### src/rtl/sign_narrow.sv
// Narrows a signed IN_W-bit word to OUT_W bits, saturating or wrapping out-of-range values,
// behind a single-register valid/ready stage with sticky overflow and a saturating event count.
module sign_narrow #(
  parameter int IN_W   = 32,
  parameter int OUT_W  = 16,
  parameter bit SAT_EN = 1'b1
) (
  input  logic             clk,
  input  logic             reset_n,
  input  logic             in_valid,
  output logic             in_ready,
  input  logic [IN_W-1:0]  in_data,
  output logic             out_valid,
  input  logic             out_ready,
  output logic [OUT_W-1:0] out_data,
  output logic             out_sat,
  input  logic             clr,
  output logic             ovf_sticky,
  output logic [7:0]       sat_cnt
);

  localparam int HEAD_W = IN_W - OUT_W + 1;

  localparam logic [OUT_W-1:0] MAX_POS = {1'b0, {(OUT_W-1){1'b1}}};
  localparam logic [OUT_W-1:0] MIN_NEG = {1'b1, {(OUT_W-1){1'b0}}};

  logic [HEAD_W-1:0] head;
  logic              in_range;
  logic              in_xfer;
  logic [OUT_W-1:0]  narrowed;

  assign in_ready = !out_valid || out_ready;
  assign in_xfer  = in_valid && in_ready;

  // The word fits iff every bit from the sign down to the new sign position agrees.
  assign head     = in_data[IN_W-1:OUT_W-1];
  assign in_range = (head == '0) || (head == '1);

  always_comb begin
    narrowed = in_data[OUT_W-1:0];
    if (SAT_EN && !in_range) begin
      narrowed = in_data[IN_W-1] ? MIN_NEG : MAX_POS;
    end
  end

  // NOTE: state registers use non-blocking assignments so every flop samples pre-edge values.
  always_ff @(posedge clk or negedge reset_n) begin
    if (!reset_n) begin
      out_valid <= 1'b0;
      out_data  <= '0;
      out_sat   <= 1'b0;
    end else if (in_xfer) begin
      out_valid <= 1'b1;
      out_data  <= narrowed;
      out_sat   <= !in_range;
    end else if (out_ready) begin
      out_valid <= 1'b0;
    end
  end

  // Clear wins over a same-cycle out-of-range acceptance; the count sticks at its ceiling.
  always_ff @(posedge clk or negedge reset_n) begin
    if (!reset_n) begin
      ovf_sticky <= 1'b0;
      sat_cnt    <= '0;
    end else if (clr) begin
      ovf_sticky <= 1'b0;
      sat_cnt    <= '0;
    end else if (in_xfer && !in_range) begin
      ovf_sticky <= 1'b1;
      if (sat_cnt != 8'hFF) begin
        sat_cnt <= sat_cnt + 8'd1;
      end
    end
  end

endmodule

### config.mk
export PLATFORM = asap7
export DESIGN_NAME = sign_narrow
export DESIGN_NICKNAME = d
export VERILOG_FILES = /design/src/rtl/sign_narrow.sv
export SDC_FILE = /design/constraint.sdc
export NUM_CORES = 1
export LEC_CHECK = 0
export BUFFER_PORTS_ARGS = -buffer_cell BUFx2_ASAP7_75t_R
export CAP_MARGIN = 10
export CORE_ASPECT_RATIO = 1.2
export CORE_MARGIN = 1.2
export CORE_UTILIZATION = 49
export CORNER = BC
export CTS_CLUSTER_SIZE = 8
export DETAILED_ROUTE_END_ITERATION = 10
export GPL_TIMING_DRIVEN = 0
export PLACE_DENSITY = 0.85
export SLEW_MARGIN = 20
export SYNTH_ARGS = -nofsm -noshare
export SYNTH_HDL_FRONTEND = slang
export SYNTH_SLANG_ARGS = --single-unit
### constraint.sdc
# times in ps, capacitances in fF
create_clock -name clk -period 260 [get_ports clk]
set_input_delay 13 -clock clk [delete_from_list [all_inputs] [get_ports clk]]
set_output_delay 13 -clock clk [all_outputs]
set_load 3 [all_outputs]
# == After elaboration in Yosys (flattened, before gate mapping) ==
# Cells that the tools add are included.
# classes
n_eq_ne,2
n_addsub,1
n_reduce_logical,11
muxes,9
# op_table
operator,count
16-bit 2-to-1 mux,2
8-bit 2-to-1 mux,3
"17-bit == test, second input constant",1
17-bit zero test,1
"8-bit by 1-bit adder with 8-bit output, second input constant",1
"8-bit != test, second input constant",1
2-bit nonzero test,3
1-bit 2-to-1 mux,4
1-bit logical AND,2
1-bit zero test,2
1-bit logical OR,2
2-bit AND reduction,1
# totals
input_bits,37
regBits,27
out_inout_bits,28
word_cells,28

# == Depth between registers and ports, before layout ==
# Gate-level depths: netlist of run 1.
# logic_depth
word_depth,6
depth_mapped,7
ltp_nobuf,6

# == Least setup slack after synthesis of run 1 ==
# Ideal clock, no wire load.
# synth_timing
path_type,register to register
from,reg sat_cnt[1]
to,reg sat_cnt[1]
n_path_buf,0
synth_period_minus_slack_ps,213.3
setup_slack_ps,46.7
stages_incl_launch_ff,7
required_time_ps,245.4
setup_time_ps,14.6
arrival_ps,198.7
cell_sequence,DFFASRHQNx1 OR5x1 OR4x1 NAND3x1 NOR3x1 XNOR2x2 AND2x2
# synth_between
elab_chain_len,4
elab_cells_between_ends,7
classes_between,1 x add/sub; 1 x eq/ne; 3 x mux; 2 x reduce/logical
# synth_lines
element,line,source
from (decl),19,output logic [7:0] sat_cnt
from (signal assigned),72,sat_cnt <= sat_cnt + 8'd1;
8-bit by 1-bit adder with 8-bit output,72,
8-bit 2-to-1 mux,71,if (sat_cnt != 8'hFF) begin
8-bit 2-to-1 mux,69,end else if (in_xfer && !in_range) begin
8-bit 2-to-1 mux,66,end else if (clr) begin
# Several ways; a longest one is shown, not always the timed one. The select of a mux whose other input is x is not followed.
# A chain may end at the register's enable or synchronous reset.

# == Final worst setup path of run 1 ==
# layout_timing
from,reg sat_cnt[1]
to,reg sat_cnt[6]
# Same word-level chain as after synthesis.

==> results of run 1 <==
==> state kept, by name (all words and copies together), names as in the netlist <==
name,cells
sat_cnt,8
out_sat,1
out_valid,1
ovf_sticky,1
out_data,16
==> stage by stage <==
stage	hold slack (ps)	cells	utilization, %	area (sq um)
floorplan	-3.904	170	-	21.99
global placement	22.36	283	70.57	28.04
CTS	2.499	307	74.97	29.79
global route	1.391	307	74.97	29.79
detailed placement	22.49	283	70.57	28.04
finish	1.365	307	74.97	29.79
==> Yosys cell counts, types with 2 or more instances <==
master       count  area, sq um
AND2x2           2       0.1750
NOR3x1           2       0.3208
OA21x2           2       0.2041
OR2x2            2       0.1750
OR5x1            2       0.2333
OR3x1            2       0.1750
AND4x1           2       0.2041
AO21x1          17        1.487
NAND2x1          4       0.3499
INVx1           30        1.312
DFFASRHQNx1     27        10.24
OR4x1            4       0.4082
BUFx2            5       0.3645
AND3x1           4       0.3499
OR3x2            3       0.3062
OA211x2         18        2.100
OAI21x1          4       0.4666
AOI21x1          2       0.2333
==> cells by family after synthesis <==
group / synth area share [%]
AOI/OAI and AO/OA: 22.66
xor gates and xnor gates: 0.7692
buffers and inverters: 9.161
DFF: 49.09
other: 0.2098
and+or+nand+nor: 18.11
==> power by group <==
part / total [mW] / internal (mW) / switching [mW]
Sequential: 0.145 / 0.139 / 0.00610
Clock: 0.0663 / 0.0208 / 0.0455
Combinational: 0.116 / 0.0578 / 0.0584
Total: 0.328 / 0.218 / 0.110
==> worst max-delay path, cell delays in order, from the launching register on <==
cell	delay [ps]
DFFASRHQNx1	58
OR5x1	45
OR4x1	35
NAND2x1	12
OR3x2	14
BUFx3	18
OA21x2	18
OA21x2	15
==> layer usage <==
layer  wire length, um  vias to the layer above
M1                   -                      694
M2                 147                      912
M3                 238                      118
M4                  51                       39
M5                  35                        0
M6                   0                        0
M7                   0                        -
==> repair_timing <==
action                                 4_1_cts  5_1_grt
hold buffers                                20        0
endpoints found under the hold margin       45        0
gates resized for setup                      0        0
setup buffers                                0        0
==> final cells by class <==
class / instances / area [sq um] / area share [%]
flip-flops and latches: 27 / 10.24 / 34.36
multi-input cells: 79 / 8.661 / 29.07
repair buffers: 83 / 6.051 / 20.31
well taps: 50 / 1.458 / 4.895
inverters: 30 / 1.312 / 4.405
tie cells: 27 / 1.181 / 3.965
plain buffers: 7 / 0.5978 / 2.007
clock buffers: 4 / 0.2916 / 0.9790
==> worst max path at each step <==
| stage | to |
|---|---|
| floorplan | sat_cnt[1] |
| global placement | sat_cnt[1] |
| detailed placement | sat_cnt[1] |
| CTS | sat_cnt[6] |
| global route | sat_cnt[6] |
| finish | sat_cnt[6] |
==> impl_metrics.tcl, run 1 <==
set metrics [dict create \
    status "completed" \
    wire_per_inst_um 1.541 \
    clockBufferDepth 2 \
    fin_crit_sh_pct 87.06 \
    syn_to_final_growth_pct 42.87 \
    slew_headroom_pct 72.64 \
    first_global_vias 1842 \
    dp_slack_ps 38.06 \
    cts-root-buf "BUFx2" \
    seq_area_frac_synth_pct 49.09 \
    p_per_area_nw_per_um2 11000 \
    r2r-start "sat_cnt[1]" \
    cp.required_ps 286 \
    ant_nets 0 \
    min_period_ps 226.4 \
    layout-drive-gt1-share_pct 49.42 \
    post-dp-hpwl_um 366.4 \
    grt-busiest-layer "M3" \
    setup_slack_ps 33.65 \
    finalSetupTns_ps 0 \
    worst_pin_slew_ps 87.56 \
    diodes 0 \
    grt_setup_unrepaired "no" \
    reg2reg_depth 7 \
    hold_depth 4 \
    finalPower_uw 327.7 \
    io_pins 65 \
    reg2reg_slack_ps 34 \
    syn_inst 144 \
    finalSetupViolCount 0 \
    vias_per_cell 5.743 \
    synth_seq_cells 27 \
    cts_tree "done" \
    cts_made_buffers 3 \
    synthDistinctLibCells 30 \
    async_reset_ff_share_pct 100.0 \
    max_freq_mhz 4418 \
    grt.overflow.total 0 \
    wl_um 473 \
    final_common_cell "BUFx2" \
    hold_violations 0 \
    routabilityCongestion 0.4812 \
    min_path_type "in -> reg" \
    crit_arrival_ps 252 \
    crit_type "reg -> reg" \
    hold_end "ovf_sticky" \
    core_region_area_sq_um 39.73 \
    grt_pass1_wl_um 788 \
    dr.pass1.iters 3 \
    clock_skew_ps 3.973 \
    cp-end-kind "flip-flop" \
    final_nets 295 \
    insertion_delay_ps 38 \
    crit_fanout 8 \
    power_leakage_nw 14.12 \
    fill_cells 207 \
    yosys_warnings 1 \
    holdCritStartpoint "clr" \
    drv_slew 0 \
    crit_start "sat_cnt[1]" \
    grtUsagem2_pct 13.52 \
    syn_avg_cell_area_sq_um 0.1448 \
    path_clk_slew_ps 33 \
    core.rowCount 25 \
    worstSetupStartpointType "flip-flop" \
    gr-usage-all-layers_pct 7.585 \
    h-tree-depth 1 \
    drv_cap 0 \
    routed-via-count 1763 \
    grtUsagem4_pct 3.848 \
    grt_max_degree 28 \
    irDropWorstVdd_mv 6.741 \
    route.detailed.drc 0 \
    reg2reg_to "sat_cnt[6]" \
    die_area_sq_um 79.74 \
    io_buffers 63 \
    synth_area_sq_um 20.85 \
    layout_common_cells "BUFx2 (92), INVx1 (30), DFFASRHQNx1 (27), TIEHIx1 (27), OA211x2 (18)" \
    die_w_um 8.354 \
    initial_utilization_pct 52.48 \
    initialDrtViolationCount 22 \
    synthFlopType "DFFASRHQNx1" \
    clkSinkCount 27 \
    grt.m3_usage_pct 16.55 \
    die_h_um 9.545 \
]
No activity file was read; power rests on OpenSTA's default activity.
==> run 2, diff against run 1 <==
--- a/config.mk
+++ b/config.mk
@@ -5,16 +5,17 @@
 export SDC_FILE = /design/constraint.sdc
 export NUM_CORES = 1
 export LEC_CHECK = 0
+export ABC_AREA = 1
 export BUFFER_PORTS_ARGS = -buffer_cell BUFx2_ASAP7_75t_R
 export CAP_MARGIN = 10
 export CORE_ASPECT_RATIO = 1.2
 export CORE_MARGIN = 1.2
-export CORE_UTILIZATION = 49
+export CORE_UTILIZATION = 50
 export CORNER = BC
 export CTS_CLUSTER_SIZE = 8
 export DETAILED_ROUTE_END_ITERATION = 10
 export GPL_TIMING_DRIVEN = 0
-export PLACE_DENSITY = 0.85
+export PLACE_DENSITY = 0.84
 export SLEW_MARGIN = 20
 export SYNTH_ARGS = -nofsm -noshare
 export SYNTH_HDL_FRONTEND = slang
==> run 2 against run 1 <==
Effect of this change:
- cell count is 21% higher
- maximum frequency is 7.3% higher
- power is 4.7% higher
- combinational power is 5% higher
- core utilization is 1.4 points lower
- sequential share of layout area is 6.0 points lower
- highest routed layer unchanged
- synthesized area is 23% higher
- global-route usage is 0.46 points lower
- register-to-register slack better by 15 ps
- critical path depth is 1 higher
- critical path type unchanged
==> impl_metrics.tcl, run 2 <==
set metrics [dict create \
    finalSetupViolCount 0 \
    grt_pass1_wl_um 828 \
    finalSetupTns_ps 0 \
    insertion_delay_ps 39 \
    worstSetupStartpointType "flip-flop" \
    postCtsHoldBufs 38 \
    synth_most_common_cell "NAND2x1" \
    diodes 0 \
    min_period_ps 211.0 \
    crit_fanout 6 \
    core_region_area_sq_um 48.99 \
    synth_top_area_share_pct 40.00 \
    path_depth 8 \
    cp.required_ps 288 \
    yosys_warnings 1 \
    layout-drive-gt1-share_pct 43.17 \
    io_pins 65 \
    final_util_pct 73.54 \
    dr_wl_m4_um 48 \
    irDropWorstVdd_mv 2.588 \
    hold_depth 4 \
    synth_area_sq_um 25.59 \
    final_nets 353 \
    clockBufferDepth 2 \
    dr.pass1.iters 3 \
    critPathTopFamily "simple AND/OR/NAND/NOR gates" \
    cts-root-buf "BUFx2" \
    route.detailed.drc 0 \
    p_per_area_nw_per_um2 9521 \
    io_buffers 63 \
    die_area_sq_um 91.41 \
    path_clk_slew_ps 36 \
    async_reset_ff_share_pct 100.0 \
    cts_tree "done" \
    status "completed" \
    grt_setup_unrepaired "no" \
    largest_register_ffs 16 \
    power_leakage_nw 18.21 \
    synth_seq_cells 27 \
    clock_skew_ps 4.798 \
    max_freq_mhz 4739 \
    fin_crit_sh_pct 81.16 \
    drv_slew 0 \
    syn_to_final_growth_pct 40.80 \
    reg2reg_depth 8 \
    hold_violations 0 \
    final_common_cell "BUFx2" \
    grt.overflow.total 0 \
    synth_area_leaders "DFFASRHQNx1 (40%), NAND2x1 (12%), AOI22x1 (8.5%)" \
    initialDrtViolationCount 49 \
    routed-via-count 1972 \
    core.rowCount 28 \
    routabilityCongestion 0.4970 \
    cp-end-kind "flip-flop" \
    min_path_type "in -> reg" \
    m3_length_um 268 \
    syn_avg_cell_area_sq_um 0.1391 \
    postCtsResizedCells 0 \
    grt_max_degree 28 \
    finalPower_uw 343.0 \
    h-tree-depth 1 \
    cts_setup_buffers 0 \
    slowest_stage "DFFASRHQNx1" \
    vias_per_cell 5.315 \
    dp_slack_ps 53.54 \
    fill_cells 256 \
    cts_made_buffers 3 \
    drv_cap 0 \
    wl_um 511 \
    syn_inst 184 \
    crit_buf_inv 0 \
    wl_m2_um 163 \
    synth_common_cells "NAND2x1 (36), INVx1 (32), DFFASRHQNx1 (27)" \
    first_global_vias 1961 \
    reg_top3 "out_data: 16 flops, sat_cnt: 8 flops" \
    regMostFlops "out_data" \
    gr-usage-all-layers_pct 7.124 \
    synthFlopType "DFFASRHQNx1" \
    synth_top_area_cell "DFFASRHQNx1" \
    post-dp-hpwl_um 392 \
    worst_pin_slew_ps 91.10 \
    clkSinkCount 27 \
    die_w_um 8.930 \
    crit_arrival_ps 239 \
    ant_nets 0 \
    setup_slack_ps 48.97 \
    crit_chain "NOR2x2 -> NAND2x1 -> NOR2x1 -> NAND3x1 -> NOR2x2 -> NOR3x2 -> OAI21x1 -> NAND2x1" \
    die_h_um 10.24 \
    initial_utilization_pct 52.23 \
    synthDistinctLibCells 26 \
    wire_per_inst_um 1.377 \
    seq_area_frac_synth_pct 40.00 \
    layout_common_cells "BUFx2 (107), NAND2x1 (36), INVx1 (32)" \
    slew_headroom_pct 71.53 \
    cpPeakStageDelay_ps 56 \
    crit_type "reg -> reg" \
]
==> run 2: area by class of cell <==
class / instances / area [sq um] / share of cell area, %
well taps: 56 / 1.633 / 4.533
clock buffers: 3 / 0.2187 / 0.6070
tie cells: 27 / 1.181 / 3.278
clock inverters: 1 / 0.08748 / 0.2428
multi-input cells: 116 / 13.05 / 36.22
plain buffers: 5 / 0.6269 / 1.740
inverters: 35 / 1.633 / 4.533
flip-flops and latches: 27 / 10.24 / 28.41
repair buffers: 101 / 7.363 / 20.44
==> run 2: path summary, 6_finish.rpt <==
path,startpoint,to,slack (ps)
worst min register to register,out_data[9],out_data[9],39
worst max register to register,sat_cnt[0],sat_cnt[6],49
worst max-delay path,sat_cnt[0],sat_cnt[6],49
max in group asynchronous,reset_n,out_data[11],232
worst min-delay path,out_ready,out_valid,2
min in group asynchronous,reset_n,sat_cnt[5],3
==> run 2: metal layers <==
layer | global-route usage [%] | share of wire (%) | up-vias
M1 | - | - | 805
M2 | 13.31 | 32 | 1013
M3 | 15.88 | 52 | 117
M4 | 2.097 | 9.4 | 37
M5 | 3.289 | 6.1 | 0
M6 | 0 | 0 | 0
M7 | 0 | 0 | -
==> run 2: cells by family (layout without fill, tap and decap cells) <==
group / count (synthesis) / after routing / synth area share (%)
DFF: 27 / 27 / 40.00
buffers and inverters: 40 / 145 / 8.832
xor gates and xnor gates: 2 / 2 / 1.254
and+or+nand+nor: 77 / 77 / 32.08
other: 1 / 27 / 0.1709
AOI/OAI and AO/OA: 37 / 37 / 17.66
==> run 2: tightest hold or removal path, cell delays in order <==
cell and delay (ps):
BUFx2 10, INVx1 7, AO21x1 15, BUFx2 13
==> run 2: power by group <==
part	switching (mW)	internal (mW)
registers	0.0118	0.140
logic	0.0666	0.0556
clock network	0.0501	0.0187
total	0.129	0.214
==> run 2: metrics by stage <==
step                      area, sq um  std cells  hold slack [ps]
after floorplan                 26.73        210           -3.904
after global placement          32.95        329            28.39
final                           36.03        371            2.066
after detailed placement        32.95        329            28.67
after global routing            36.03        371            2.311
after CTS                       36.03        371            1.476
